This run uses the ASAP7 PDK with modified .lib files. The gates' delay, capacitance and power values were changed, so the results differ from those of the original ASAP7. The other PDK files (.lef, .gds, wire RC) are unchanged.

### config.mk
export PLATFORM = asap7
export DESIGN_NAME = computational_unit_param
export DESIGN_NICKNAME = d
export VERILOG_FILES = /design/src/rtl/cu_pkg.sv /design/src/rtl/cu_shift_add_mul.sv /design/src/rtl/computational_unit_param.sv
export SDC_FILE = /design/constraint.sdc
export NUM_CORES = 1
export LEC_CHECK = 0
export BC_NLDM_LIB_FILES = /design/modified/asap7sc7p5t_AO_RVT_FF_nldm_211120.lib /design/modified/asap7sc7p5t_INVBUF_RVT_FF_nldm_220122.lib /design/modified/asap7sc7p5t_OA_RVT_FF_nldm_211120.lib /design/modified/asap7sc7p5t_SIMPLE_RVT_FF_nldm_211120.lib /design/modified/asap7sc7p5t_SEQ_RVT_FF_nldm_220123.lib
export BUFFER_PORTS_ARGS = -buffer_cell BUFx2_ASAP7_75t_R
export CORE_MARGIN = 0.75
export CORE_UTILIZATION = 40
export CORNER = BC
export CTS_CLUSTER_DIAMETER = 30
export CTS_CLUSTER_SIZE = 8
export DETAILED_ROUTE_END_ITERATION = 7
export GPL_ROUTABILITY_DRIVEN = 0
export PLACE_DENSITY = 0.69
export SLEW_MARGIN = 10
export SYNTH_ARGS = -nofsm -noshare
export SYNTH_HDL_FRONTEND = slang
export SYNTH_HIERARCHICAL = 1
export SYNTH_MINIMUM_KEEP_SIZE = 0
export SYNTH_SLANG_ARGS = --single-unit
### constraint.sdc
# times in ps, capacitances in fF
create_clock -name clk -period 1350 [get_ports clk]
set_input_delay 0 -clock clk [delete_from_list [all_inputs] [get_ports clk]]
set_output_delay 0 -clock clk [all_outputs]
set_load 1 [all_outputs]
### src/rtl/cu_pkg.sv
// Shared definitions for the nibble-processor computational unit.
// Holds the ALU function codes, the data_bus source codes, the reg_en bit
// indices and the multiply-engine state type.
// There are no ports. Every file that uses these definitions pulls them in
// with "import cu_pkg::*".
package cu_pkg;

    // ALU function codes (ir_nibble[2:0])
    localparam logic [2:0] FN_NEG  = 3'b000;
    localparam logic [2:0] FN_SUB  = 3'b001;
    localparam logic [2:0] FN_ADD  = 3'b010;
    localparam logic [2:0] FN_MULH = 3'b011;
    localparam logic [2:0] FN_MULL = 3'b100;
    localparam logic [2:0] FN_XOR  = 3'b101;
    localparam logic [2:0] FN_AND  = 3'b110;
    localparam logic [2:0] FN_NOT  = 3'b111;

    // data_bus source codes (source_sel)
    localparam logic [3:0] SRC_X0   = 4'd0;
    localparam logic [3:0] SRC_X1   = 4'd1;
    localparam logic [3:0] SRC_Y0   = 4'd2;
    localparam logic [3:0] SRC_Y1   = 4'd3;
    localparam logic [3:0] SRC_R    = 4'd4;
    localparam logic [3:0] SRC_M    = 4'd5;
    localparam logic [3:0] SRC_I    = 4'd6;
    localparam logic [3:0] SRC_DM   = 4'd7;
    localparam logic [3:0] SRC_PM   = 4'd8;
    localparam logic [3:0] SRC_PINS = 4'd9;

    // reg_en bit indices
    localparam int unsigned EN_X0    = 0;
    localparam int unsigned EN_X1    = 1;
    localparam int unsigned EN_Y0    = 2;
    localparam int unsigned EN_Y1    = 3;
    localparam int unsigned EN_R     = 4;
    localparam int unsigned EN_M     = 5;
    localparam int unsigned EN_I     = 6;
    localparam int unsigned EN_SPARE = 7;
    localparam int unsigned EN_O     = 8;

    typedef enum logic {IDLE, MUL} cu_state_t;

endpackage

### src/rtl/cu_shift_add_mul.sv
// Multi-cycle shift-add multiplier.
// Ports:
//   clk, sync_reset : clock and synchronous active-high reset
//   start           : accepted only while IDLE; latches a and b
//   a, b            : DW-bit unsigned operands
//   busy            : high for exactly CYC cycles after the start edge
//   done            : high during the last busy cycle
//   product         : full 2*DW product, valid while done is high
module cu_shift_add_mul
    import cu_pkg::*;
#(
    parameter int unsigned DW  = 4,
    parameter int unsigned CYC = DW
) (
    input  logic            clk,
    input  logic            sync_reset,
    input  logic            start,
    input  logic [DW-1:0]   a,
    input  logic [DW-1:0]   b,
    output logic            busy,
    output logic            done,
    output logic [2*DW-1:0] product
);

    localparam int unsigned CW = $clog2(CYC + 1);

    cu_state_t       state, state_next;
    logic [2*DW-1:0] mcand, acc, acc_next;
    logic [DW-1:0]   mplier;
    logic [CW-1:0]   cnt;

    always_ff @(posedge clk) begin
        if (sync_reset) begin
            state  <= IDLE;
            mcand  <= '0;
            mplier <= '0;
            acc    <= '0;
            cnt    <= '0;
        end else begin
            state <= state_next;
            if (state == IDLE && start) begin
                mcand  <= {{DW{1'b0}}, a};
                mplier <= b;
                acc    <= '0;
                cnt    <= '0;
            end else if (state == MUL) begin
                acc    <= acc_next;
                mcand  <= mcand << 1;
                mplier <= mplier >> 1;
                cnt    <= cnt + 1'b1;
            end
        end
    end

    // The last partial product is added combinationally, so the caller can
    // capture the finished result on the same edge that leaves MUL.
    always_comb begin
        state_next = state;
        busy       = 1'b0;
        done       = 1'b0;
        acc_next   = acc + (mplier[0] ? mcand : '0);
        case (state)
            IDLE: if (start) state_next = MUL;
            MUL: begin
                busy = 1'b1;
                if (cnt == CW'(CYC - 1)) begin
                    done       = 1'b1;
                    state_next = IDLE;
                end
            end
            default: state_next = IDLE;
        endcase
    end

    assign product = acc_next;

endmodule

### src/rtl/computational_unit_param.sv
// Width-parametrised datapath of the nibble-processor core. It holds the
// operand registers, the ALU, the index/modify pair, the output port, the
// source bus and a multi-cycle multiplier with a busy handshake.
// Ports:
//   clk, sync_reset          : clock and synchronous active-high reset
//   ir_nibble[3:0]           : [3] alt-qualifier, [2:0] ALU function; also the pm_data immediate
//   alternate_fn             : selects the alternate ALU table
//   source_sel[3:0]          : data_bus source select
//   reg_en[8:0]              : per-register write enables
//   i_sel                    : 0 -> i<=data_bus, 1 -> i<=i+m
//   x_sel, y_sel             : ALU operand selects
//   dm, i_pins               : data memory read data, input pins
//   data_bus                 : combinational source mux
//   x0,x1,y0,y1,r,m,i,o_reg  : architectural registers
//   from_cu                  : {x1,x0}
//   r_eq_0                   : zero flag of the last r write
//   busy                     : multiply in progress
// Build option: defining CU_MAC_EN turns alternate_fn=1 / fn 011 into a
// multiply-accumulate.
module computational_unit_param
    import cu_pkg::*;
#(
    parameter int unsigned DW      = 4,
    parameter int unsigned MUL_CYC = DW
) (
    input  logic            clk,
    input  logic            sync_reset,
    input  logic [3:0]      ir_nibble,
    input  logic            alternate_fn,
    input  logic [3:0]      source_sel,
    input  logic [8:0]      reg_en,
    input  logic            i_sel,
    input  logic            x_sel,
    input  logic            y_sel,
    input  logic [DW-1:0]   dm,
    input  logic [DW-1:0]   i_pins,
    output logic [DW-1:0]   data_bus,
    output logic [DW-1:0]   x0,
    output logic [DW-1:0]   x1,
    output logic [DW-1:0]   y0,
    output logic [DW-1:0]   y1,
    output logic [DW-1:0]   r,
    output logic [DW-1:0]   m,
    output logic [DW-1:0]   i,
    output logic [DW-1:0]   o_reg,
    output logic [2*DW-1:0] from_cu,
    output logic            r_eq_0,
    output logic            busy
);

    logic [2:0]      fn;
    logic            qual;
    logic [DW-1:0]   pm_data, x, y, alu_res, mul_res, i_next;
    logic            is_mul_fn, is_mac_fn, mul_start, mul_busy, mul_done;
    logic            sel_hi;
    logic [2*DW-1:0] product;
    logic            unused_spare;

    assign fn           = ir_nibble[2:0];
    assign qual         = ir_nibble[3];
    assign pm_data      = DW'(ir_nibble);
    assign x            = x_sel ? x1 : x0;
    assign y            = y_sel ? y1 : y0;
    assign from_cu      = {x1, x0};
    assign busy         = mul_busy;
    assign unused_spare = reg_en[EN_SPARE];

    assign is_mul_fn = !alternate_fn && (fn == FN_MULH || fn == FN_MULL);
`ifdef CU_MAC_EN
    assign is_mac_fn = alternate_fn && (fn == FN_MULH);
`else
    assign is_mac_fn = 1'b0;
`endif
    assign mul_start = reg_en[EN_R] && !mul_busy && (is_mul_fn || is_mac_fn);

    cu_shift_add_mul #(.DW(DW), .CYC(MUL_CYC)) u_mul (
        .clk        (clk),
        .sync_reset (sync_reset),
        .start      (mul_start),
        .a          (x),
        .b          (y),
        .busy       (mul_busy),
        .done       (mul_done),
        .product    (product)
    );

    always_comb begin
        data_bus = '0;
        case (source_sel)
            SRC_X0:   data_bus = x0;
            SRC_X1:   data_bus = x1;
            SRC_Y0:   data_bus = y0;
            SRC_Y1:   data_bus = y1;
            SRC_R:    data_bus = r;
            SRC_M:    data_bus = m;
            SRC_I:    data_bus = i;
            SRC_DM:   data_bus = dm;
            SRC_PM:   data_bus = pm_data;
            SRC_PINS: data_bus = i_pins;
            default:  data_bus = '0;
        endcase
    end

    // Single-cycle ALU. The multiply codes fall through to r; they are
    // handled by the multiply engine.
    always_comb begin
        alu_res = r;
        if (alternate_fn) begin
            if (fn == FN_SUB) alu_res = x - y + r;
        end else begin
            case (fn)
                FN_NEG:  alu_res = qual ? r : -x;
                FN_SUB:  alu_res = x - y;
                FN_ADD:  alu_res = x + y;
                FN_XOR:  alu_res = x ^ y;
                FN_AND:  alu_res = x & y;
                FN_NOT:  alu_res = qual ? r : ~x;
                default: alu_res = r;
            endcase
        end
    end

`ifdef CU_MAC_EN
    logic mac_op;
    // r cannot be written while busy, so the r seen at the done edge equals
    // the r sampled at the request edge.
    assign mul_res = mac_op ? r + product[DW-1:0]
                            : (sel_hi ? product[2*DW-1:DW] : product[DW-1:0]);
    always_ff @(posedge clk) begin
        if (sync_reset)     mac_op <= 1'b0;
        else if (mul_start) mac_op <= is_mac_fn;
    end
`else
    assign mul_res = sel_hi ? product[2*DW-1:DW] : product[DW-1:0];
`endif

    assign i_next = i_sel ? i + m : data_bus;

    always_ff @(posedge clk) begin
        if (sync_reset) begin
            x0     <= '0;
            x1     <= '0;
            y0     <= '0;
            y1     <= '0;
            r      <= '0;
            m      <= '0;
            i      <= '0;
            o_reg  <= '0;
            r_eq_0 <= 1'b1;
            sel_hi <= 1'b0;
        end else begin
            if (reg_en[EN_X0]) x0    <= data_bus;
            if (reg_en[EN_X1]) x1    <= data_bus;
            if (reg_en[EN_Y0]) y0    <= data_bus;
            if (reg_en[EN_Y1]) y1    <= data_bus;
            if (reg_en[EN_M])  m     <= data_bus;
            if (reg_en[EN_I])  i     <= i_next;
            if (reg_en[EN_O])  o_reg <= data_bus;
            if (mul_done) begin
                r      <= mul_res;
                r_eq_0 <= (mul_res == '0);
            end else if (reg_en[EN_R] && !mul_busy && !mul_start) begin
                r      <= alu_res;
                r_eq_0 <= (alu_res == '0);
            end
            if (mul_start) sel_hi <= (fn == FN_MULH);
        end
    end

endmodule

### asap7_excerpts/config.mk
# Some lines of asap7/config.mk
# A value set with ?= is a default, which the design's own settings replace.
export DONT_USE_CELLS          = *x1p*_ASAP7* *xp*_ASAP7*
export DONT_USE_CELLS          += SDF* ICG*
export IO_PLACER_H             ?= M4
export IO_PLACER_V             ?= M5
export MIN_ROUTING_LAYER       ?= M2
export MIN_CLK_ROUTING_LAYER   ?= M4
export MAX_ROUTING_LAYER       ?= M7
### asap7_excerpts/tech.lef
# Some lines of asap7/lef/asap7_tech_1x_201209.lef
LAYER M2
  TYPE ROUTING ;
  DIRECTION HORIZONTAL ;
  WIDTH 0.018 ;
  PITCH 0.045 0.036 ;
END M2
LAYER M3
  TYPE ROUTING ;
  DIRECTION VERTICAL ;
  PITCH 0.036 ;
  WIDTH 0.018 ;
END M3
LAYER M4
  TYPE ROUTING ;
  DIRECTION HORIZONTAL ;
  PITCH 0.048 ;
  WIDTH 0.024 ;
END M4
LAYER M5
  TYPE ROUTING ;
  DIRECTION VERTICAL ;
  PITCH 0.048 ;
  WIDTH 0.024 ;
END M5
LAYER M6
  TYPE ROUTING ;
  DIRECTION HORIZONTAL ;
  PITCH 0.064 ;
  WIDTH 0.032 ;
END M6
LAYER M7
  TYPE ROUTING ;
  DIRECTION VERTICAL ;
  PITCH 0.064 ;
  WIDTH 0.032 ;
  TYPE ROUTING ;
  DIRECTION VERTICAL ;
END M7
# Some lines of asap7/lef/asap7sc7p5t_28_R_1x_220121a.lef
SITE asap7sc7p5t
  CLASS CORE ;
  SIZE 0.054 BY 0.270 ;
END asap7sc7p5t
### asap7_excerpts/setRC.tcl
# Some lines of asap7/setRC.tcl
# kohm/um and fF/um, for estimates until the routed wires are extracted.
set_layer_rc -layer M2 -resistance 4.62311E-02 -capacitance 1.84542E-01
set_layer_rc -layer M3 -resistance 3.63251E-02 -capacitance 1.53955E-01
set_layer_rc -layer M4 -resistance 2.03083E-02 -capacitance 1.89434E-01
set_layer_rc -layer M5 -resistance 1.93005E-02 -capacitance 1.71593E-01
set_layer_rc -layer M6 -resistance 1.18619E-02 -capacitance 1.76146E-01
set_layer_rc -layer M7 -resistance 1.25311E-02 -capacitance 1.47030E-01
set_wire_rc -signal -resistance 3.23151E-02 -capacitance 1.73323E-01
set_wire_rc -clock -resistance 5.13971E-02 -capacitance 1.44549E-01
### asap7_excerpts/modified/cells.lib
/* modified .lib: these are not the original PDK's values */
/* Excerpt of the modified library that the flow read. Cells: for some kinds of gate, the type with
   the most instances after synthesis (run 1). It also covers part of the worst setup path after
   layout (run 1). Delay tables are given for some arcs of that path, cut to the rows and columns
   near its slews and loads. Of an arc's conditions, only those that set its delay on the path are
   kept. Further tables are examples, with their first few index points only. Units and nominal
   conditions, the same in each file, are given once. Everything else is left out. */
/* /design/modified/asap7sc7p5t_AO_RVT_FF_nldm_211120.lib (modified) */
library (asap7sc7p5t_AO_RVT_FF_nldm_211120) {
  delay_model : table_lookup;
  capacitive_load_unit (1,ff);
  leakage_power_unit : "1pW";
  time_unit : "1ps";
  voltage_unit : "1V";
  nom_voltage : 0.77;
  lu_table_template (delay_template_7x7_x1) {
    variable_1 : input_net_transition;
    variable_2 : total_output_net_capacitance;
  }
  cell (AO21x1_ASAP7_75t_R) {
    area : 0.08748;
    leakage_power () {
      value : 40.1874;
    }
    pin (Y) {
      direction : output;
      function : "(A1 * A2) + (B)";
      timing () {
        related_pin : "B";
        timing_sense : positive_unate;
        timing_type : combinational;
        when : "(!A1 * A2)";
        cell_rise (delay_template_7x7_x1) {
          index_1 ("10, 20");
          index_2 ("2.88, 5.76, 11.52, 23.04");
          values ( \
            "35.3798, 50.4799, 80.4716, 140.203", \
            "39.7443, 54.8904, 84.8646, 144.597" \
          );
        }
      }
    }
    pin (A1) {
      direction : input;
      capacitance : 0.576607;
      rise_capacitance : 0.576607;
      fall_capacitance : 0.568785;
    }
    pin (A2) {
      direction : input;
      capacitance : 0.589781;
      rise_capacitance : 0.589781;
      fall_capacitance : 0.589621;
    }
    pin (B) {
      direction : input;
      capacitance : 0.590051;
      rise_capacitance : 0.582941;
      fall_capacitance : 0.590051;
    }
  }
}
/* /design/modified/asap7sc7p5t_INVBUF_RVT_FF_nldm_220122.lib (modified) */
library (asap7sc7p5t_INVBUF_RVT_FF_nldm_211120) {
  lu_table_template (delay_template_7x7_x1) {
    variable_1 : input_net_transition;
    variable_2 : total_output_net_capacitance;
  }
  power_lut_template (power_template_7x7_x1) {
    variable_1 : input_transition_time;
    variable_2 : total_output_net_capacitance;
  }
  cell (BUFx2_ASAP7_75t_R) {
    area : 0.0729;
    leakage_power () {
      value : 67.8433;
    }
    pin (Y) {
      direction : output;
      function : "A";
      timing () {
        related_pin : "A";
        timing_sense : positive_unate;
        timing_type : combinational;
        cell_rise (delay_template_7x7_x1) {
          index_1 ("5, 10");
          index_2 ("1.44, 2.88");
          values ( \
            "22.2011, 26.2022", \
            "24.8687, 28.8597" \
          );
        }
      }
      internal_power () {
        related_pin : "A";
        rise_power (power_template_7x7_x1) {
          index_1 ("5, 10, 20");
          index_2 ("1.44, 2.88");
          values ( \
            "0.218548, 0.228521", \
            "0.212006, 0.220691", \
            "0.206452, 0.212519" \
          );
        }
      }
    }
    pin (A) {
      direction : input;
      capacitance : 0.398159;
      rise_capacitance : 0.398159;
      fall_capacitance : 0.397927;
    }
  }
  cell (INVx1_ASAP7_75t_R) {
    area : 0.04374;
    leakage_power () {
      value : 25.4406;
    }
    pin (Y) {
      direction : output;
      function : "!A";
      timing () {
        related_pin : "A";
        timing_sense : negative_unate;
        timing_type : combinational;
        cell_rise (delay_template_7x7_x1) {
          index_1 ("5, 10");
          index_2 ("0.72, 1.44");
          values ( \
            "9.31799, 12.861", \
            "11.9697, 15.8781" \
          );
        }
      }
    }
    pin (A) {
      direction : input;
      capacitance : 0.471764;
      rise_capacitance : 0.471738;
      fall_capacitance : 0.471764;
    }
  }
}
/* /design/modified/asap7sc7p5t_OA_RVT_FF_nldm_211120.lib (modified) */
library (asap7sc7p5t_OA_RVT_FF_nldm_211120) {
  lu_table_template (delay_template_7x7_x1) {
    variable_1 : input_net_transition;
    variable_2 : total_output_net_capacitance;
  }
  power_lut_template (power_template_7x7_x1) {
    variable_1 : input_transition_time;
    variable_2 : total_output_net_capacitance;
  }
  cell (OA211x2_ASAP7_75t_R) {
    area : 0.11664;
    leakage_power () {
      value : 54.935;
    }
    pin (Y) {
      direction : output;
      function : "(A1 * B * C) + (A2 * B * C)";
      internal_power () {
        related_pin : "C";
        when : "(!A1 * A2 * B)";
        rise_power (power_template_7x7_x1) {
          index_1 ("5, 10, 20");
          index_2 ("1.44, 2.88, 5.76");
          values ( \
            "0.195916, 0.201037, 0.20892", \
            "0.194099, 0.199047, 0.206998", \
            "0.191844, 0.196024, 0.198462" \
          );
        }
      }
    }
    pin (A1) {
      direction : input;
      capacitance : 0.438344;
      rise_capacitance : 0.434678;
      fall_capacitance : 0.438344;
    }
    pin (A2) {
      direction : input;
      capacitance : 0.462039;
      rise_capacitance : 0.461754;
      fall_capacitance : 0.462039;
    }
    pin (B) {
      direction : input;
      capacitance : 0.353984;
      rise_capacitance : 0.353984;
      fall_capacitance : 0.348536;
    }
    pin (C) {
      direction : input;
      capacitance : 0.362281;
      rise_capacitance : 0.362281;
      fall_capacitance : 0.355705;
    }
  }
  cell (OA21x2_ASAP7_75t_R) {
    area : 0.10206;
    pin (Y) {
      direction : output;
      function : "(A1 * B) + (A2 * B)";
      timing () {
        related_pin : "A1";
        timing_sense : positive_unate;
        timing_type : combinational;
        cell_rise (delay_template_7x7_x1) {
          index_1 ("10, 20");
          index_2 ("1.44, 2.88, 5.76");
          values ( \
            "17.5997, 20.2046, 24.662", \
            "20.4832, 23.0613, 27.5096" \
          );
        }
      }
    }
    pin (A1) {
      direction : input;
      capacitance : 0.500869;
      rise_capacitance : 0.494197;
      fall_capacitance : 0.500869;
    }
    pin (A2) {
      direction : input;
      capacitance : 0.525277;
      rise_capacitance : 0.525277;
      fall_capacitance : 0.525221;
    }
    pin (B) {
      direction : input;
      capacitance : 0.51542;
      rise_capacitance : 0.51542;
      fall_capacitance : 0.509694;
    }
  }
}
/* /design/modified/asap7sc7p5t_SIMPLE_RVT_FF_nldm_211120.lib (modified) */
library (asap7sc7p5t_SIMPLE_RVT_FF_nldm_250407) {
  lu_table_template (delay_template_7x7) {
    variable_1 : input_net_transition;
    variable_2 : total_output_net_capacitance;
  }
  cell (AND2x2_ASAP7_75t_R) {
    area : 0.08748;
    cell_leakage_power : 46.6086;
    leakage_power () {
      value : 46.6086;
    }
    pin (Y) {
      direction : output;
      function : "(A * B)";
    }
    pin (A) {
      direction : input;
      capacitance : 0.52594;
      rise_capacitance : 0.52594;
      fall_capacitance : 0.515439;
    }
    pin (B) {
      direction : input;
      capacitance : 0.53662;
      rise_capacitance : 0.535809;
      fall_capacitance : 0.53662;
    }
  }
  cell (AND4x1_ASAP7_75t_R) {
    area : 0.10206;
    pin (Y) {
      direction : output;
      function : "(A * B * C * D)";
      timing () {
        related_pin : "B";
        timing_sense : positive_unate;
        timing_type : combinational;
        cell_rise (delay_template_7x7) {
          index_1 ("10, 20, 40, 80");
          index_2 ("0.72, 1.44");
          values ( \
            "36.9717, 41.9932", \
            "40.3972, 45.4079", \
            "45.7952, 50.9502", \
            "53.8695, 59.1379" \
          );
        }
      }
    }
    pin (A) {
      direction : input;
      capacitance : 0.611559;
      rise_capacitance : 0.610441;
      fall_capacitance : 0.611559;
    }
    pin (B) {
      direction : input;
      capacitance : 0.570889;
      rise_capacitance : 0.570889;
      fall_capacitance : 0.561084;
    }
    pin (C) {
      direction : input;
      capacitance : 0.569263;
      rise_capacitance : 0.569263;
      fall_capacitance : 0.558588;
    }
    pin (D) {
      direction : input;
      capacitance : 0.585952;
      rise_capacitance : 0.585952;
      fall_capacitance : 0.574599;
    }
  }
  cell (FAx1_ASAP7_75t_R) {
    area : 0.20412;
    cell_leakage_power : 116.344;
    leakage_power () {
      value : 116.344;
    }
    pin (CON) {
      direction : output;
      function : "(!A * !B) + (!A * !CI) + (!B * !CI)";
      timing () {
        related_pin : "B";
        timing_sense : negative_unate;
        timing_type : combinational;
        when : "(!A * CI)";
        cell_rise (delay_template_7x7) {
          index_1 ("80, 160");
          index_2 ("1.44, 2.88, 5.76");
          values ( \
            "72.6097, 92.2208, 124.821", \
            "95.6711, 120.826, 163.249" \
          );
        }
      }
    }
    pin (SN) {
      direction : output;
      function : "(A * B * !CI) + (A * !B * CI) + (!A * B * CI) + (!A * !B * !CI)";
    }
    pin (A) {
      direction : input;
      capacitance : 1.90025;
      rise_capacitance : 1.90025;
      fall_capacitance : 1.8985;
    }
    pin (B) {
      direction : input;
      capacitance : 2.08504;
      rise_capacitance : 2.082;
      fall_capacitance : 2.08504;
    }
    pin (CI) {
      direction : input;
      capacitance : 1.5357;
      rise_capacitance : 1.53361;
      fall_capacitance : 1.5357;
    }
  }
  cell (NAND2x1_ASAP7_75t_R) {
    area : 0.08748;
    cell_leakage_power : 33.5905;
    leakage_power () {
      value : 33.5905;
    }
    pin (Y) {
      direction : output;
      function : "(!A) + (!B)";
      timing () {
        related_pin : "A";
        timing_sense : negative_unate;
        timing_type : combinational;
        cell_rise (delay_template_7x7) {
          index_1 ("40, 80");
          index_2 ("0.72, 1.44, 2.88");
          values ( \
            "28.3671, 33.6649, 42.7931", \
            "38.9186, 45.8676, 57.8902" \
          );
        }
      }
    }
    pin (A) {
      direction : input;
      capacitance : 0.722917;
      rise_capacitance : 0.722917;
      fall_capacitance : 0.700358;
    }
    pin (B) {
      direction : input;
      capacitance : 0.723969;
      rise_capacitance : 0.72289;
      fall_capacitance : 0.723969;
    }
  }
  cell (NOR2x1_ASAP7_75t_R) {
    area : 0.08748;
    cell_leakage_power : 29.3587;
    leakage_power () {
      value : 29.3587;
    }
    pin (Y) {
      direction : output;
      function : "(!A * !B)";
      timing () {
        related_pin : "A";
        timing_sense : negative_unate;
        timing_type : combinational;
        cell_rise (delay_template_7x7) {
          index_1 ("5, 10");
          index_2 ("0.72, 1.44");
          values ( \
            "8.71783, 11.145", \
            "10.2837, 12.7884" \
          );
        }
      }
    }
    pin (A) {
      direction : input;
      capacitance : 1.01318;
      rise_capacitance : 0.979058;
      fall_capacitance : 1.01318;
    }
    pin (B) {
      direction : input;
      capacitance : 1.0269;
      rise_capacitance : 1.0269;
      fall_capacitance : 1.02507;
    }
  }
  cell (OR3x1_ASAP7_75t_R) {
    area : 0.08748;
    cell_leakage_power : 54.605;
    leakage_power () {
      value : 54.605;
    }
    pin (Y) {
      direction : output;
      function : "(A) + (B) + (C)";
      timing () {
        related_pin : "A";
        timing_sense : positive_unate;
        timing_type : combinational;
        cell_rise (delay_template_7x7) {
          index_1 ("5, 10");
          index_2 ("0.72, 1.44");
          values ( \
            "13.78, 16.6512", \
            "15.7212, 18.5961" \
          );
        }
      }
    }
    pin (A) {
      direction : input;
      capacitance : 0.614473;
      rise_capacitance : 0.614473;
      fall_capacitance : 0.613319;
    }
    pin (B) {
      direction : input;
      capacitance : 0.576396;
      rise_capacitance : 0.565372;
      fall_capacitance : 0.576396;
    }
    pin (C) {
      direction : input;
      capacitance : 0.607492;
      rise_capacitance : 0.595173;
      fall_capacitance : 0.607492;
    }
  }
  cell (XNOR2x2_ASAP7_75t_R) {
    area : 0.16038;
    cell_leakage_power : 87.9881;
    leakage_power () {
      value : 87.9881;
    }
    pin (Y) {
      direction : output;
      function : "(A * B) + (!A * !B)";
      timing () {
        related_pin : "A";
        timing_sense : non_unate;
        timing_type : combinational;
        cell_rise (delay_template_7x7) {
          index_1 ("5, 10, 20");
          index_2 ("1.44, 2.88, 5.76");
          values ( \
            "37.3235, 41.4049, 48.7323", \
            "39.4033, 43.4943, 50.8144", \
            "43.0432, 47.129, 54.468" \
          );
        }
      }
    }
    pin (A) {
      direction : input;
      capacitance : 0.735923;
      rise_capacitance : 0.731564;
      fall_capacitance : 0.735923;
    }
    pin (B) {
      direction : input;
      capacitance : 0.689751;
      rise_capacitance : 0.689751;
      fall_capacitance : 0.624388;
    }
  }
}
/* /design/modified/asap7sc7p5t_SEQ_RVT_FF_nldm_220123.lib (modified) */
library (asap7sc7p5t_SEQ_RVT_FF_nldm_220123) {
  lu_table_template (delay_template_7x7) {
    variable_1 : input_net_transition;
    variable_2 : total_output_net_capacitance;
  }
  power_lut_template (passive_power_template_7x1) {
    variable_1 : input_transition_time;
  }
  cell (DFFHQNx1_ASAP7_75t_R) {
    area : 0.2916;
    leakage_power () {
      value : 79.8699;
    }
    pin (QN) {
      direction : output;
      function : "IQN";
      timing () {
        related_pin : "CLK";
        timing_sense : non_unate;
        timing_type : rising_edge;
        cell_rise (delay_template_7x7) {
          index_1 ("10, 20, 40");
          index_2 ("0.72, 1.44");
          values ( \
            "46.6327, 50.9775", \
            "50.017, 54.417", \
            "54.9087, 59.3167" \
          );
        }
      }
    }
    pin (CLK) {
      direction : input;
      capacitance : 0.443708;
      rise_capacitance : 0.439832;
      fall_capacitance : 0.443708;
      internal_power () {
        when : "(!D * !QN)";
        fall_power (passive_power_template_7x1) {
          index_1 ("5, 10");
          values ( \
            "0.547454, 0.543034" \
          );
        }
      }
    }
    pin (D) {
      direction : input;
      capacitance : 0.528147;
      rise_capacitance : 0.528147;
      fall_capacitance : 0.526368;
    }
    ff (IQN,IQNN) {
      clocked_on : "CLK";
      next_state : "!D";
    }
  }
}
(results with the modified .lib)
# [Use of the excerpt's cells after synthesis (run 1)]
[synth_cells_by_type] cell_type="BUFx2" count=75 total_area_um2=5.468
[synth_cells_by_type] cell_type="INVx1" count=68 total_area_um2=2.974
[synth_cells_by_type] cell_type="DFFHQNx1" count=58 total_area_um2=16.913
[synth_cells_by_type] cell_type="NAND2x1" count=55 total_area_um2=4.811
[synth_cells_by_type] cell_type="OA211x2" count=51 total_area_um2=5.949
[synth_cells_by_type] cell_type="AO21x1" count=39 total_area_um2=3.412
[synth_cells_by_type] cell_type="AND2x2" count=33 total_area_um2=2.887
[synth_cells_by_type] cell_type="OR3x1" count=26 total_area_um2=2.274
[synth_cells_by_type] cell_type="NOR2x1" count=21 total_area_um2=1.837
[synth_cells_by_type] cell_type="OA21x2" count=18 total_area_um2=1.837
[synth_cells_by_type] cell_type="XNOR2x2" count=17 total_area_um2=2.726
[synth_cells_by_type] cell_type="AND4x1" count=9 total_area_um2=0.919
[synth_cells_by_type] cell_type="FAx1" count=8 total_area_um2=1.633
[synth_cells_by_type] cell_type="types not in the excerpt (31)" count=136 total_area_um2=16.680
[synth_cells_by_type] cell_type="total" count=614 total_area_um2=70.319

# [Slew, load and delay along the final worst setup path (run 1)]
# With extracted wires. A load is pins plus wire; the timer also models wire resistance, so a delay can differ from the table's value at that load.
[layout_path_start] path_type="register -> register" launch_clk_at_ps=79.8
[layout_path_arcs] cell_type="DFFHQNx1" pins="CLK to QN" edges="rise to rise" input_wire_delay_ps=0.0 input_slew_ps=24.3 fanout=2 output_load_fF=1.09 cell_delay_ps=53.3
[layout_path_arcs] cell_type="AND2x2" pins="A to Y" edges="rise to rise" input_wire_delay_ps=0.1 input_slew_ps=19.5 fanout=1 output_load_fF=0.62 cell_delay_ps=27.6
[layout_path_arcs] cell_type="AO21x1" pins="B to Y" edges="rise to rise" input_wire_delay_ps=0.0 input_slew_ps=11.1 fanout=8 output_load_fF=10.91 cell_delay_ps=76.6
[layout_path_arcs] cell_type="FAx1" pins="B to SN" edges="rise to fall" input_wire_delay_ps=2.5 input_slew_ps=138.9 fanout=2 output_load_fF=3.26 cell_delay_ps=178.3
[layout_path_arcs] cell_type="FAx1" pins="B to CON" edges="fall to rise" input_wire_delay_ps=0.6 input_slew_ps=142.1 fanout=1 output_load_fF=2.27 cell_delay_ps=104.3
[layout_path_arcs] cell_type="FAx1" pins="B to SN" edges="rise to fall" input_wire_delay_ps=0.3 input_slew_ps=128.6 fanout=1 output_load_fF=0.87 cell_delay_ps=103.4
[layout_path_arcs] cell_type="NAND2x1" pins="A to Y" edges="fall to rise" input_wire_delay_ps=0.1 input_slew_ps=77.6 fanout=1 output_load_fF=0.62 cell_delay_ps=37.4
[layout_path_arcs] cell_type="OA21x2" pins="B to Y" edges="rise to rise" input_wire_delay_ps=0.0 input_slew_ps=37.6 fanout=1 output_load_fF=0.57 cell_delay_ps=20.2
[layout_path_arcs] cell_type="AO32x1" pins="B1 to Y" edges="rise to rise" input_wire_delay_ps=0.0 input_slew_ps=7.9 fanout=2 output_load_fF=1.38 cell_delay_ps=40.0
[layout_path_arcs] cell_type="AND4x1" pins="B to Y" edges="rise to rise" input_wire_delay_ps=0.2 input_slew_ps=27.7 fanout=1 output_load_fF=0.75 cell_delay_ps=42.6
[layout_path_arcs] cell_type="OA21x2" pins="A1 to Y" edges="rise to rise" input_wire_delay_ps=0.1 input_slew_ps=18.5 fanout=1 output_load_fF=0.56 cell_delay_ps=18.5
[layout_capture] t_arrival_ps=785.8 required_time_ps=1421.9 slack_ps=636.1

(results with the modified .lib)
==> results of run 1 <==
## through the flow
stage / hold WS [ps] / utilization [%] / cells
2_1_floorplan: 16.1 / - / 614
3_5_place_dp: 41.2 / 42.1 / 702
3_3_place_gp: 40.1 / 42.1 / 702
4_1_cts: 0.416 / 44.6 / 758
5_1_grt: 6.03 / 44.7 / 759
6_report: 9.69 / 44.7 / 759
## worst paths after layout
path | slack (ps) | from | to | cells after the start
worst max register to register | 636 | x1[1] | r_eq_0 | 10
worst min-delay path | 10 | sync_reset | r[2] | 3
worst max-delay path | 636 | x1[1] | r_eq_0 | 10
worst min register to register | 66 | o_reg[0] | o_reg[0] | 2
## cells by family after synthesis
| group | share of synthesized area, % |
|---|---|
| simple gates | 25.7 |
| compound gates | 27.2 |
| buf+inv | 14.4 |
| flops | 24.1 |
| xor+xnor | 5.78 |
| fa+ha+maj | 2.88 |
## power groups by stage
stage | clock network [W] | registers [W] | logic, W
finish | 0.0000404 | 0.0000562 | 0.0000530
CTS | 0.0000407 | 0.0000562 | 0.0000528
global placement | 0 | 0.0000580 | 0.0000496
detailed placement | 0 | 0.0000580 | 0.0000500
global route | 0.0000434 | 0.0000565 | 0.0000555
floorplan | 0 | 0.0000559 | 0.0000454
## cell usage in the layout (no fill, tap or decap), types with 8 or more instances in the layout
cell type,instances
AND4x1_ASAP7_75t_R,9
DFFHQNx1_ASAP7_75t_R,58
NAND2x1_ASAP7_75t_R,55
INVx2_ASAP7_75t_R,8
AO21x1_ASAP7_75t_R,39
BUFx4_ASAP7_75t_R,9
BUFx2_ASAP7_75t_R,116
INVx1_ASAP7_75t_R,69
AND2x2_ASAP7_75t_R,33
AND3x1_ASAP7_75t_R,18
OR3x1_ASAP7_75t_R,26
NOR2x1_ASAP7_75t_R,21
OA21x2_ASAP7_75t_R,18
OR2x2_ASAP7_75t_R,17
FAx1_ASAP7_75t_R,8
XNOR2x2_ASAP7_75t_R,17
OA211x2_ASAP7_75t_R,51
AOI211x1_ASAP7_75t_R,11
## critical path, stage by stage (launching register included)
cell and delay [ps]:
DFFHQNx1_ASAP7_75t_R 53, AND2x2_ASAP7_75t_R 28, AO21x1_ASAP7_75t_R 77, FAx1_ASAP7_75t_R 178
FAx1_ASAP7_75t_R 104, FAx1_ASAP7_75t_R 103, NAND2x1_ASAP7_75t_R 37, OA21x2_ASAP7_75t_R 20
AO32x1_ASAP7_75t_R 40, AND4x1_ASAP7_75t_R 43, OA21x2_ASAP7_75t_R 18
## metal layers
metal / up-vias / GRT usage [%] / wire length [um]
M3: 325 / 18.2 / 773
M1: 2098 / - / -
M7: - / 0 / 0
M5: 0 / 2.66 / 40
M6: 0 / 0 / 0
M2: 2904 / 19.0 / 575
M4: 35 / 2.59 / 134
## what timing repair did
item | in CTS | in global routing
endpoints found under the setup margin | 0 | 0
hold buffers | 40 | 1
endpoints found under the hold margin | 38 | 1
## final cells by class
cell class	count	area [um2]	area share, %
inverter	77	3.59	4.68
clock buffer	9	0.919	1.20
multi-input combinational	395	43.3	56.5
timing repair buffer	117	8.54	11.2
sequential	58	16.9	22.1
tap	96	2.80	3.66
clock inverter	7	0.525	0.686
==> impl_results.html, run 1 <==
<table>
<tr><th>Metric</th><th>Value</th></tr>
<tr><th colspan="2">Floorplanning</th></tr>
<tr><td>Initial Utilization</td><td>41.0%</td></tr>
<tr><td>Die width</td><td>about 15 um</td></tr>
<tr><td>Number of core rows</td><td>48</td></tr>
<tr><td>Core area</td><td>171 um2</td></tr>
<tr><td># IOs</td><td>77</td></tr>
<tr><td>Die Height</td><td>14.8 um</td></tr>
<tr><td>Floorplan die area</td><td>218 um2</td></tr>
<tr><th colspan="2">Power</th></tr>
<tr><td>Comb power frac</td><td>35.4%</td></tr>
<tr><td>Relative contribution of the clock network to total power</td><td>27.0%</td></tr>
<tr><td>Total power after layout</td><td>0.000150 W</td></tr>
<tr><td>Net switching fraction of the power</td><td>34.7%</td></tr>
<tr><td>Maximum resistive drop on vdd</td><td>487 uV</td></tr>
<tr><td>Total internal power</td><td>0.0000977 W</td></tr>
<tr><td>Power per cell area</td><td>1950 mW/mm2</td></tr>
<tr><td>Leakage power</td><td>29.7 nW</td></tr>
<tr><td>Switching power total</td><td>about 0.000052 W</td></tr>
<tr><td>Reg power frac</td><td>37.5%</td></tr>
<tr><th colspan="2">Synth</th></tr>
<tr><td>Sequential fraction of the synthesis area</td><td>24.1%</td></tr>
<tr><td>Leading area contributor after synthesis</td><td>DFFHQNx1_ASAP7_75t_R</td></tr>
<tr><td>Dominant register cell in the synthesized netlist</td><td>DFFHQNx1_ASAP7_75t_R</td></tr>
<tr><td>Total standard cell area after synthesis</td><td>70.3 um2</td></tr>
<tr><td>Cells taking the most area after synthesis</td><td>DFFHQNx1_ASAP7_75t_R, OA211x2_ASAP7_75t_R, BUFx2_ASAP7_75t_R</td></tr>
<tr><td>Syn Inst Count</td><td>614</td></tr>
<tr><td>Syn avg cell area</td><td>0.115 um2</td></tr>
<tr><td>YS warnings</td><td>33</td></tr>
<tr><td>Number of synthesized register bits</td><td>58</td></tr>
<tr><td>Number of nets in the synthesized netlist</td><td>653</td></tr>
<tr><td>Share of Yosys cell area claimed by the top area cell type</td><td>between 20% and 30%</td></tr>
<tr><td>Library cell with the highest instance count after synthesis</td><td>BUFx2_ASAP7_75t_R</td></tr>
<tr><td>Synth cell count leaders</td><td>BUFx2_ASAP7_75t_R, INVx1_ASAP7_75t_R, DFFHQNx1_ASAP7_75t_R</td></tr>
<tr><td>Unique masters post-synth</td><td>44</td></tr>
<tr><td>Async S/R FF share, synth</td><td>0%</td></tr>
<tr><th colspan="2">Routing</th></tr>
<tr><td>Drt first pass iters</td><td>4</td></tr>
<tr><td>Per-cell via count in the routed design</td><td>7.06</td></tr>
<tr><td>Routed len/inst</td><td>between 2 and 2.5 um</td></tr>
<tr><td>Drt drc</td><td>0</td></tr>
<tr><td>Total wire length</td><td>approximately 1500 um</td></tr>
<tr><td>Post-detailed-route count of antenna-violating nets</td><td>0</td></tr>
<tr><td>Number of violations reported at the end of detailed-routing iteration 0</td><td>about 120</td></tr>
<tr><td>Total number of vias</td><td>around 5.4k</td></tr>
<tr><th colspan="2">Outcome</th></tr>
<tr><td>Result of the run</td><td>finished clean</td></tr>
<tr><th colspan="2">CTS</th></tr>
<tr><td>Number of setup buffers added after CTS</td><td>0</td></tr>
<tr><td>Maximum level of the CTS H-tree</td><td>3</td></tr>
<tr><td>Clock tree from TritonCTS</td><td>built</td></tr>
<tr><td>Inserted Clock Buffers</td><td>9</td></tr>
<tr><td>Clock tree sinks</td><td>58</td></tr>
<tr><td>Number of buffers between clock root and the deepest sink</td><td>2</td></tr>
<tr><td>Post-cts gate resize count</td><td>0</td></tr>
<tr><td>Root Buffer Master</td><td>BUFx4_ASAP7_75t_R</td></tr>
<tr><td>Clock slew seen by the registers of the worst setup and hold paths</td><td>25 ps</td></tr>
<tr><td>Clock latency reported for the late side of the worst-skew pair</td><td>81 ps</td></tr>
<tr><th colspan="2">Critical path</th></tr>
<tr><td>CP Class</td><td>reg -&gt; reg</td></tr>
<tr><td>Maximum fanout encountered on the critical timing path</td><td>8</td></tr>
<tr><td>Arrival time at the worst endpoint</td><td>786 ps</td></tr>
<tr><td>Startpoint Class</td><td>flip-flop</td></tr>
<tr><td>Req. time, crit path</td><td>approximately 1400 ps</td></tr>
<tr><td>Nature of the critical path endpoint</td><td>flip-flop</td></tr>
<tr><th colspan="2">STA</th></tr>
<tr><td>Setup repair after global routing missed its margin</td><td>false</td></tr>
<tr><td>Normalized max-slew margin</td><td>38.4%</td></tr>
<tr><td>Final WS setup</td><td>roughly 640 ps</td></tr>
<tr><td>Count of final hold-check violations</td><td>0</td></tr>
<tr><td>Worst Skew</td><td>approximately 4.4 ps</td></tr>
<tr><td>Slew at the pin closest to its max-slew limit</td><td>approximately 200 ps</td></tr>
<tr><td>Shortest clock period the worst path allows after layout</td><td>slightly above 700 ps</td></tr>
<tr><td>Max-slew violation count</td><td>0</td></tr>
<tr><td>Final clock period utilization by the worst path</td><td>between 50% and 60%</td></tr>
<tr><td>Number of setup violations in the final report</td><td>0</td></tr>
<tr><td>Setup tns final</td><td>0 ps</td></tr>
<tr><td>Fmax achieved</td><td>1400 MHz</td></tr>
<tr><th colspan="2">Global routing</th></tr>
<tr><td>Final global-route overflow total</td><td>0</td></tr>
<tr><td>Number of global-route vias before repair</td><td>between 5k and 6k</td></tr>
<tr><td>First-pass GRT wire length</td><td>2430 um</td></tr>
<tr><td>Pin count of the biggest net entering global routing</td><td>29</td></tr>
<tr><td>Global router's overall resource usage</td><td>8.78%</td></tr>
<tr><th colspan="2">Worst hold path</th></tr>
<tr><td>Kind of path behind the tightest hold check</td><td>in -&gt; reg</td></tr>
<tr><th colspan="2">Layout</th></tr>
<tr><td>Antenna fix cells</td><td>0</td></tr>
<tr><td>Final std cell area, no fill</td><td>between 70 and 80 um2</td></tr>
<tr><td>Post-synthesis to final-layout area growth</td><td>8.87%</td></tr>
<tr><td>Registers with the highest flip-flop counts</td><td>u_mul/acc: 8 flops, u_mul/mcand: 8 flops</td></tr>
<tr><td>Filler Cell Count</td><td>831</td></tr>
<tr><td>Net total in the final layout</td><td>697</td></tr>
<tr><td>Layout cell share with drive strength beyond 1</td><td>46.2%</td></tr>
<tr><th colspan="2">Placed design</th></tr>
<tr><td>Placed cell areas</td><td>72.1 um2</td></tr>
<tr><td>Post-placement setup slack</td><td>641 ps</td></tr>
<tr><td>HPWL Detailed</td><td>~1100 um</td></tr>
<tr><td>Quantity of I/O buffers inserted on ports</td><td>75</td></tr>
<tr><th colspan="2">Flow run</th></tr>
<tr><td>Number of max-cap violations</td><td>0</td></tr>
</table>
Power figures use the tool's default switching activity.
==> inputs of run 2 (changes only) <==
==> constraint.sdc (replaced) <==
# times in ps, capacitances in fF
create_clock -name clk -period 710 [get_ports clk]
set_input_delay 0 -clock clk [delete_from_list [all_inputs] [get_ports clk]]
set_output_delay 0 -clock clk [all_outputs]
set_load 1 [all_outputs]
(results with the modified .lib)
==> run 2 against run 1 <==
Fmax rose by 9.7%. Critical path depth increased by 2. Worst hold slack worse by 5.4 ps. Combinational power grew 92%. Setup slack lost 580 ps. Wire length is 0.59% lower. Clock-buffer cell count did not move. Clock power increased by 91%. Sequential cell count did not move. Die area did not move. Largest cell class unchanged.
==> impl_results.html, run 2 (synthesis results as in run 1) <==
<table>
<tr><th>Metric</th><th>Value</th></tr>
<tr><th colspan="2">Outcome</th></tr>
<tr><td>Result of the run</td><td>finished clean</td></tr>
<tr><th colspan="2">STA</th></tr>
<tr><td>Final WS setup</td><td>59.0 ps (-577 ps)</td></tr>
<tr><td>Worst Skew</td><td>4.19 ps (-0.180 ps)</td></tr>
<tr><td>Setup repair after global routing missed its margin</td><td>false</td></tr>
<tr><td>Slew at the pin closest to its max-slew limit</td><td>204 ps (+7.10 ps)</td></tr>
<tr><td>Setup tns final</td><td>0 ps (unchanged)</td></tr>
<tr><td>Shortest clock period the worst path allows after layout</td><td>651 ps (-62.9 ps)</td></tr>
<tr><td>Fmax achieved</td><td>1540 MHz (+9.7%)</td></tr>
<tr><td>Number of setup violations in the final report</td><td>0 (unchanged)</td></tr>
<tr><td>Final clock period utilization by the worst path</td><td>91.7% (+39 points)</td></tr>
<tr><td>Max-slew violation count</td><td>0 (unchanged)</td></tr>
<tr><td>Normalized max-slew margin</td><td>36.1% (-2.2 points)</td></tr>
<tr><td>Count of final hold-check violations</td><td>0 (unchanged)</td></tr>
<tr><th colspan="2">Floorplanning</th></tr>
<tr><td># IOs</td><td>77 (unchanged)</td></tr>
<tr><td>Floorplan die area</td><td>218 um2 (unchanged)</td></tr>
<tr><td>Core area</td><td>171 um2 (unchanged)</td></tr>
<tr><td>Die width</td><td>14.8 um (unchanged)</td></tr>
<tr><td>Die Height</td><td>14.8 um (unchanged)</td></tr>
<tr><td>Initial Utilization</td><td>41.0% (unchanged)</td></tr>
<tr><td>Number of core rows</td><td>48 (unchanged)</td></tr>
<tr><th colspan="2">Layout</th></tr>
<tr><td>Net total in the final layout</td><td>700 (+0.43%)</td></tr>
<tr><td>Sequential cell area</td><td>16.9 um2 (unchanged)</td></tr>
<tr><td>Layout cell share with drive strength beyond 1</td><td>46.4% (+0.24 points)</td></tr>
<tr><td>Final std cell area, no fill</td><td>76.8 um2 (+0.36%)</td></tr>
<tr><td>Antenna fix cells</td><td>0 (unchanged)</td></tr>
<tr><td>Footprint of the multi-input gates</td><td>43.3 um2 (unchanged)</td></tr>
<tr><td>Registers with the highest flip-flop counts</td><td>u_mul/acc: 8 flops, u_mul/mcand: 8 flops</td></tr>
<tr><td>Final core occ</td><td>44.8% (+0.16 points)</td></tr>
<tr><td>Commonest cells after routing, fill and taps aside</td><td>BUFx2_ASAP7_75t_R, INVx1_ASAP7_75t_R, DFFHQNx1_ASAP7_75t_R</td></tr>
<tr><td>Filler Cell Count</td><td>870 (+4.7%)</td></tr>
<tr><td>Post-synthesis to final-layout area growth</td><td>9.27%</td></tr>
<tr><td>Leading cell type in the layout, fill and taps excluded</td><td>BUFx2_ASAP7_75t_R</td></tr>
<tr><td>Number of standard cells in the final layout excluding fillers</td><td>762 (+0.40%)</td></tr>
<tr><th colspan="2">Critical path</th></tr>
<tr><td>Nature of the critical path endpoint</td><td>flip-flop</td></tr>
<tr><td>Dominant delay contributor by cell family on the critical path</td><td>adder cells</td></tr>
<tr><td>Maximum fanout encountered on the critical timing path</td><td>4 (-4)</td></tr>
<tr><td>Req. time, crit path</td><td>780 ps (-642 ps)</td></tr>
<tr><td>Slowest cell on crit path</td><td>FAx1_ASAP7_75t_R</td></tr>
<tr><td>Arrival time at the worst endpoint</td><td>721 ps (-64 ps)</td></tr>
<tr><td>Critical Path, Cell by Cell</td><td>AND2x2 &gt; AO21x1 &gt; INVx1 &gt; AND2x2 &gt; FAx1 &gt; FAx1 &gt; FAx1 &gt; NAND2x1 &gt; OA21x2 &gt; AO32x1 &gt; AND4x1 &gt; OA21x2</td></tr>
<tr><td>Crit path buf inv count</td><td>1 (+1)</td></tr>
<tr><td>Startpoint Class</td><td>flip-flop</td></tr>
<tr><td>Largest stage delay on the critical path</td><td>132 ps (-46 ps)</td></tr>
<tr><td>Source of the critical timing path</td><td>y1[0]</td></tr>
<tr><td>CP Class</td><td>reg -&gt; reg</td></tr>
<tr><td>FF-to-FF Start</td><td>y1[0]</td></tr>
<tr><td>Most repeated library cell on the critical path</td><td>FAx1_ASAP7_75t_R</td></tr>
<tr><th colspan="2">CTS</th></tr>
<tr><td>Clock slew seen by the registers of the worst setup and hold paths</td><td>26 ps (about the same)</td></tr>
<tr><td>Number of setup buffers added after CTS</td><td>0 (unchanged)</td></tr>
<tr><td>Maximum level of the CTS H-tree</td><td>3 (unchanged)</td></tr>
<tr><td>Clock latency reported for the late side of the worst-skew pair</td><td>80 ps (about the same)</td></tr>
<tr><td>Post-cts gate resize count</td><td>0 (unchanged)</td></tr>
<tr><td>Number of buffers between clock root and the deepest sink</td><td>2 (unchanged)</td></tr>
<tr><td>Root Buffer Master</td><td>BUFx4_ASAP7_75t_R</td></tr>
<tr><td>Inserted Clock Buffers</td><td>9 (unchanged)</td></tr>
<tr><td>Clock tree sinks</td><td>58 (unchanged)</td></tr>
<tr><td>Clock tree from TritonCTS</td><td>built</td></tr>
<tr><td>Hold Buf Count CTS</td><td>39 (-2.5%)</td></tr>
<tr><th colspan="2">Global routing</th></tr>
<tr><td>Number of global-route vias before repair</td><td>5112 (-0.45%)</td></tr>
<tr><td>Final global-route overflow total</td><td>0 (unchanged)</td></tr>
<tr><td>First-pass GRT wire length</td><td>2380 um (-1.9%)</td></tr>
<tr><td>Pin count of the biggest net entering global routing</td><td>28 (-3.4%)</td></tr>
<tr><td>Global router's overall resource usage</td><td>8.71% (-0.067 points)</td></tr>
<tr><th colspan="2">Routing</th></tr>
<tr><td>Routed len/inst</td><td>1.99 um (-0.98%)</td></tr>
<tr><td>Post-detailed-route count of antenna-violating nets</td><td>0 (unchanged)</td></tr>
<tr><td>Total wire length</td><td>1520 um (-0.59%)</td></tr>
<tr><td>Number of violations reported at the end of detailed-routing iteration 0</td><td>186 (+51%)</td></tr>
<tr><td>Total number of vias</td><td>5410 (+0.90%)</td></tr>
<tr><td>Drt drc</td><td>0 (unchanged)</td></tr>
<tr><td>Drt first pass iters</td><td>4 (unchanged)</td></tr>
<tr><td>Per-cell via count in the routed design</td><td>7.10 (+0.50%)</td></tr>
<tr><th colspan="2">Power</th></tr>
<tr><td>Maximum resistive drop on vdd</td><td>895 uV (+84%)</td></tr>
<tr><td>Leakage power</td><td>29.9 nW (+0.79%)</td></tr>
<tr><td>Power per cell area</td><td>3720 mW/mm2 (+90%)</td></tr>
<tr><th colspan="2">Placed design</th></tr>
<tr><td>Quantity of I/O buffers inserted on ports</td><td>75 (unchanged)</td></tr>
<tr><td>Post-placement setup slack</td><td>55.4 ps (-585 ps)</td></tr>
<tr><td>HPWL Detailed</td><td>1150 um (+1.1%)</td></tr>
<tr><td>Dpl cells</td><td>706 (+0.57%)</td></tr>
<tr><td>Placed cell areas</td><td>72.5 um2 (+0.49%)</td></tr>
<tr><th colspan="2">Worst hold path</th></tr>
<tr><td>Kind of path behind the tightest hold check</td><td>in -&gt; reg</td></tr>
<tr><td>Hold path startpoint</td><td>ir_nibble[2]</td></tr>
<tr><th colspan="2">Flow run</th></tr>
<tr><td>Number of max-cap violations</td><td>0 (unchanged)</td></tr>
</table>
-- run 2: cell count changes in the layout (fill, tap and decap cells not counted), sizes merged --
cell  change
BUF       +3
-- run 2: path summary, 6_finish.rpt --
kind	cells after the start	endpoint	slack [ps]
setup / recovery	12	r_eq_0	59
hold / removal	4	sel_hi	4
setup reg to reg	12	r_eq_0	59
hold reg to reg	2	o_reg[1]	66
-- run 2: worst register-to-register path, stage delays in order, from the launching register on --
cell and delay, ps:
DFFHQNx1_ASAP7_75t_R 56, AND2x2_ASAP7_75t_R 36, AO21x1_ASAP7_75t_R 44, INVx1_ASAP7_75t_R 27, AND2x2_ASAP7_75t_R 37, FAx1_ASAP7_75t_R 35, FAx1_ASAP7_75t_R 132, FAx1_ASAP7_75t_R 115
NAND2x1_ASAP7_75t_R 36, OA21x2_ASAP7_75t_R 20, AO32x1_ASAP7_75t_R 42, AND4x1_ASAP7_75t_R 43, OA21x2_ASAP7_75t_R 18
-- run 2: layout make-up --
cell class	count	area share, %
Clock buffer	9	1.20
Clock inverter	7	0.683
Inverter	77	4.67
Multi-Input combinational cell	395	56.3
Sequential cell	58	22.0
Tap cell	96	3.64
Timing Repair Buffer	120	11.5
-- run 2: power breakdown --
part,switching [W],leakage [nW],internal [W]
registers,0.00000746,4.99,0.0000986
clock network,0.0000440,0.814,0.0000330
logic,0.0000475,24.1,0.0000549
-- run 2: metal layers --
layer | up-vias | share of wire, % | global-route usage (%) | routed length (um)
M1 | 2102 | - | - | -
M2 | 2949 | 38 | 18.5 | 572
M3 | 320 | 51 | 18.6 | 778
M4 | 39 | 8.3 | 2.57 | 125
M5 | 0 | 2.5 | 2.43 | 38
M6 | 0 | 0 | 0 | 0
M7 | - | 0 | 0 | 0
-- run 2: stage by stage --
| stage | total power, W | hold WS [ps] |
|---|---|---|
| after floorplan | 0.000193 | 16.1 |
| after global placement | 0.000206 | 40.0 |
| after detailed placement | 0.000207 | 41.0 |
| after CTS | 0.000286 | 0.185 |
| after global routing | 0.000296 | 1.67 |
| final | 0.000285 | 4.29 |
==> inputs of run 3 (changes only) <==
==> constraint.sdc (replaced) <==
# times in ps, capacitances in fF
create_clock -name clk -period 710 [get_ports clk]
set_input_delay 106.5 -clock clk [delete_from_list [all_inputs] [get_ports clk]]
set_output_delay 106.5 -clock clk [all_outputs]
set_load 1 [all_outputs]
(results with the modified .lib)
==> run 3 against run 2 <==
Design area is 3.7% lower. Die area unchanged. Clock-buffer cell count is the same. Wire length down 2.8%. Final cell count decreased by 5.1%. First-iteration DRC count fell by 14%. Global-route usage fell by 0.15 points. Highest routed layer unchanged.
==> impl_results.html, run 3 (synthesis results as in run 1) <==
<table>
<tr><th>Metric</th><th>Value</th></tr>
<tr><th colspan="2">Placed design</th></tr>
<tr><td>Post-placement setup slack</td><td>-36.3 ps (-91.7 ps)</td></tr>
<tr><td>Placed cell areas</td><td>72.6 um2 (+0.12%)</td></tr>
<tr><td>HPWL Detailed</td><td>1150 um (-0.24%)</td></tr>
<tr><td>Quantity of I/O buffers inserted on ports</td><td>75 (unchanged)</td></tr>
<tr><th colspan="2">Routing</th></tr>
<tr><td>Number of violations reported at the end of detailed-routing iteration 0</td><td>160 (-14%)</td></tr>
<tr><td>Drt first pass iters</td><td>4 (unchanged)</td></tr>
<tr><td>Per-cell via count in the routed design</td><td>7.11 (+0.19%)</td></tr>
<tr><td>Drt drc</td><td>0 (unchanged)</td></tr>
<tr><td>Wire length on M2</td><td>563 um (-1.6%)</td></tr>
<tr><td>Total number of vias</td><td>5143 (-4.9%)</td></tr>
<tr><td>Post-detailed-route count of antenna-violating nets</td><td>0 (unchanged)</td></tr>
<tr><td>Sum of M3 wire segment lengths after detailed routing</td><td>727 um (-6.6%)</td></tr>
<tr><td>M4 wire len</td><td>127 um (+1.6%)</td></tr>
<tr><td>Total wire length</td><td>1470 um (-2.8%)</td></tr>
<tr><td>Routed len/inst</td><td>2.04 um (+2.5%)</td></tr>
<tr><th colspan="2">Global routing</th></tr>
<tr><td>Global router's overall resource usage</td><td>8.56% (-0.15 points)</td></tr>
<tr><td>Number of global-route vias before repair</td><td>4999 (-2.2%)</td></tr>
<tr><td>Pin count of the biggest net entering global routing</td><td>28 (unchanged)</td></tr>
<tr><td>First-pass GRT wire length</td><td>2360 um (-1.2%)</td></tr>
<tr><td>Final global-route overflow total</td><td>0 (unchanged)</td></tr>
<tr><th colspan="2">CTS</th></tr>
<tr><td>Inserted Clock Buffers</td><td>9 (unchanged)</td></tr>
<tr><td>Maximum level of the CTS H-tree</td><td>3 (unchanged)</td></tr>
<tr><td>Clock tree sinks</td><td>58 (unchanged)</td></tr>
<tr><td>Post-cts gate resize count</td><td>0 (unchanged)</td></tr>
<tr><td>Number of setup buffers added after CTS</td><td>0 (unchanged)</td></tr>
<tr><td>Root Buffer Master</td><td>BUFx4_ASAP7_75t_R</td></tr>
<tr><td>Number of buffers between clock root and the deepest sink</td><td>2 (unchanged)</td></tr>
<tr><td>Clock slew seen by the registers of the worst setup and hold paths</td><td>25 ps (about the same)</td></tr>
<tr><td>Clock tree from TritonCTS</td><td>built</td></tr>
<tr><td>Hold Buf Count CTS</td><td>0 (-100%)</td></tr>
<tr><td>Clock latency reported for the late side of the worst-skew pair</td><td>80 ps (about the same)</td></tr>
<tr><th colspan="2">Critical path</th></tr>
<tr><td>Slowest cell on crit path</td><td>FAx1_ASAP7_75t_R</td></tr>
<tr><td>Largest stage delay on the critical path</td><td>123 ps (-9 ps)</td></tr>
<tr><td>Arrival time at the worst endpoint</td><td>740 ps (+18 ps)</td></tr>
<tr><td>Req. time, crit path</td><td>782 ps (about the same)</td></tr>
<tr><td>Critical Path, Cell by Cell</td><td>AND2x2 &gt; AO21x1 &gt; INVx1 &gt; AND2x2 &gt; FAx1 &gt; FAx1 &gt; FAx1 &gt; NAND2x1 &gt; OA21x2 &gt; AO32x1 &gt; AND4x1 &gt; OA21x2</td></tr>
<tr><td>Maximum fanout encountered on the critical timing path</td><td>3 (-1)</td></tr>
<tr><td>Most repeated library cell on the critical path</td><td>FAx1_ASAP7_75t_R</td></tr>
<tr><td>Nature of the critical path endpoint</td><td>flip-flop</td></tr>
<tr><td>Startpoint Class</td><td>flip-flop</td></tr>
<tr><td>CP Class</td><td>reg -&gt; reg</td></tr>
<tr><th colspan="2">Floorplanning</th></tr>
<tr><td>Die Height</td><td>14.8 um (unchanged)</td></tr>
<tr><td>Floorplan die area</td><td>218 um2 (unchanged)</td></tr>
<tr><td>Number of core rows</td><td>48 (unchanged)</td></tr>
<tr><td>Die width</td><td>14.8 um (unchanged)</td></tr>
<tr><td>Core area</td><td>171 um2 (unchanged)</td></tr>
<tr><td># IOs</td><td>77 (unchanged)</td></tr>
<tr><td>Initial Utilization</td><td>41.0% (unchanged)</td></tr>
<tr><th colspan="2">Layout</th></tr>
<tr><td>Final core occ</td><td>43.2% (-1.6 points)</td></tr>
<tr><td>Filler Cell Count</td><td>880 (+1.1%)</td></tr>
<tr><td>Antenna fix cells</td><td>0 (unchanged)</td></tr>
<tr><td>Registers with the highest flip-flop counts</td><td>u_mul/acc: 8 flops, u_mul/mcand: 8 flops</td></tr>
<tr><td>Net total in the final layout</td><td>661 (-5.6%)</td></tr>
<tr><td>Post-synthesis to final-layout area growth</td><td>5.25%</td></tr>
<tr><td>Final std cell area, no fill</td><td>74.0 um2 (-3.7%)</td></tr>
<tr><td>Footprint of the multi-input gates</td><td>43.3 um2 (unchanged)</td></tr>
<tr><td>Sequential cell area</td><td>16.9 um2 (unchanged)</td></tr>
<tr><td>Commonest cells after routing, fill and taps aside</td><td>BUFx2_ASAP7_75t_R, INVx1_ASAP7_75t_R, DFFHQNx1_ASAP7_75t_R</td></tr>
<tr><td>Leading cell type in the layout, fill and taps excluded</td><td>BUFx2_ASAP7_75t_R</td></tr>
<tr><td>Layout cell share with drive strength beyond 1</td><td>43.1% (-3.3 points)</td></tr>
<tr><th colspan="2">STA</th></tr>
<tr><td>Worst Skew</td><td>4.04 ps (-0.149 ps)</td></tr>
<tr><td>Final clock period utilization by the worst path</td><td>94.1% (+2.4 points)</td></tr>
<tr><td>Final WS setup</td><td>42.2 ps (-16.8 ps)</td></tr>
<tr><td>Count of final hold-check violations</td><td>0 (unchanged)</td></tr>
<tr><td>Post-route worst hold slack</td><td>60.4 ps (+56.1 ps)</td></tr>
<tr><td>Max-slew violation count</td><td>0 (unchanged)</td></tr>
<tr><td>Setup repair after global routing missed its margin</td><td>false</td></tr>
<tr><td>Number of setup violations in the final report</td><td>0 (unchanged)</td></tr>
<tr><td>Shortest clock period the worst path allows after layout</td><td>668 ps (+16.8 ps)</td></tr>
<tr><td>Slew at the pin closest to its max-slew limit</td><td>192 ps (-12.0 ps)</td></tr>
<tr><td>Normalized max-slew margin</td><td>39.9% (+3.8 points)</td></tr>
<tr><td>Fmax achieved</td><td>1500 MHz (-2.5%)</td></tr>
<tr><th colspan="2">Flow run</th></tr>
<tr><td>Number of max-cap violations</td><td>0 (unchanged)</td></tr>
<tr><th colspan="2">Worst hold path</th></tr>
<tr><td>Kind of path behind the tightest hold check</td><td>in -&gt; reg</td></tr>
<tr><th colspan="2">Outcome</th></tr>
<tr><td>Result of the run</td><td>finished clean</td></tr>
<tr><th colspan="2">Power</th></tr>
<tr><td>Leakage power</td><td>28.6 nW (-4.5%)</td></tr>
<tr><td>Total power after layout</td><td>0.000279 W (-2.2%)</td></tr>
<tr><td>Maximum resistive drop on vdd</td><td>890 uV (-0.55%)</td></tr>
<tr><td>Power per cell area</td><td>3770 mW/mm2 (+1.5%)</td></tr>
</table>
-- run 3: cell count changes in the layout (fill, tap and decap cells not counted) --
cell,before,now
BUFx3_ASAP7_75t_R,5,6
BUFx2_ASAP7_75t_R,115,75
-- run 3: worst max-delay path, delay by kind of cell (launching register included) --
family	cells	cell delay (ps)
AO/OA/AOI/OAI	4	112
adder cells (fa/ha/maj)	3	324
buffers and inverters	1	19
flip-flops	1	57
AND/OR/NAND/NOR	4	147
-- run 3: layer usage --
layer / GRT usage, % / part of all wire, % / vias up
M1: - / - / 2027
M2: 18.4 / 38 / 2786
M3: 17.3 / 49 / 279
M4: 2.94 / 8.6 / 51
M5: 3.11 / 3.7 / 0
M6: 0 / 0 / 0
M7: 0 / 0 / -
-- run 3: final timing paths --
| check | start | to | slack [ps] | cells past startpoint |
|---|---|---|---|---|
| setup / recovery | y1[0] | r_eq_0 | 42 | 12 |
| hold / removal | reg_en[8] | o_reg[1] | 60 | 2 |
| setup reg to reg | y1[0] | r_eq_0 | 42 | 12 |
| hold reg to reg | u_mul/mplier[2] | u_mul/mplier[1] | 63 | 1 |
-- run 3: stage by stage --
| step | instances | TNS [ps] |
|---|---|---|
| 2_1_floorplan | 614 | 0 |
| 3_3_place_gp | 707 | -63.4 |
| 3_5_place_dp | 707 | -96.7 |
| 4_1_cts | 723 | 0 |
| 5_1_grt | 723 | 0 |
| 6_report | 723 | 0 |
-- run 3: final cells by class --
class	instances	share of cell area [%]
Multi-Input combinational cell	395	58.5
Sequential cell	58	22.9
Timing Repair Buffer	81	8.10
Clock inverter	7	0.709
Tap cell	96	3.78
Inverter	77	4.85
Clock buffer	9	1.24
-- run 3: power by group --
group	switching [W]	internal, W
registers	0.00000755	0.0000986
clock network	0.0000434	0.0000330
logic	0.0000460	0.0000505
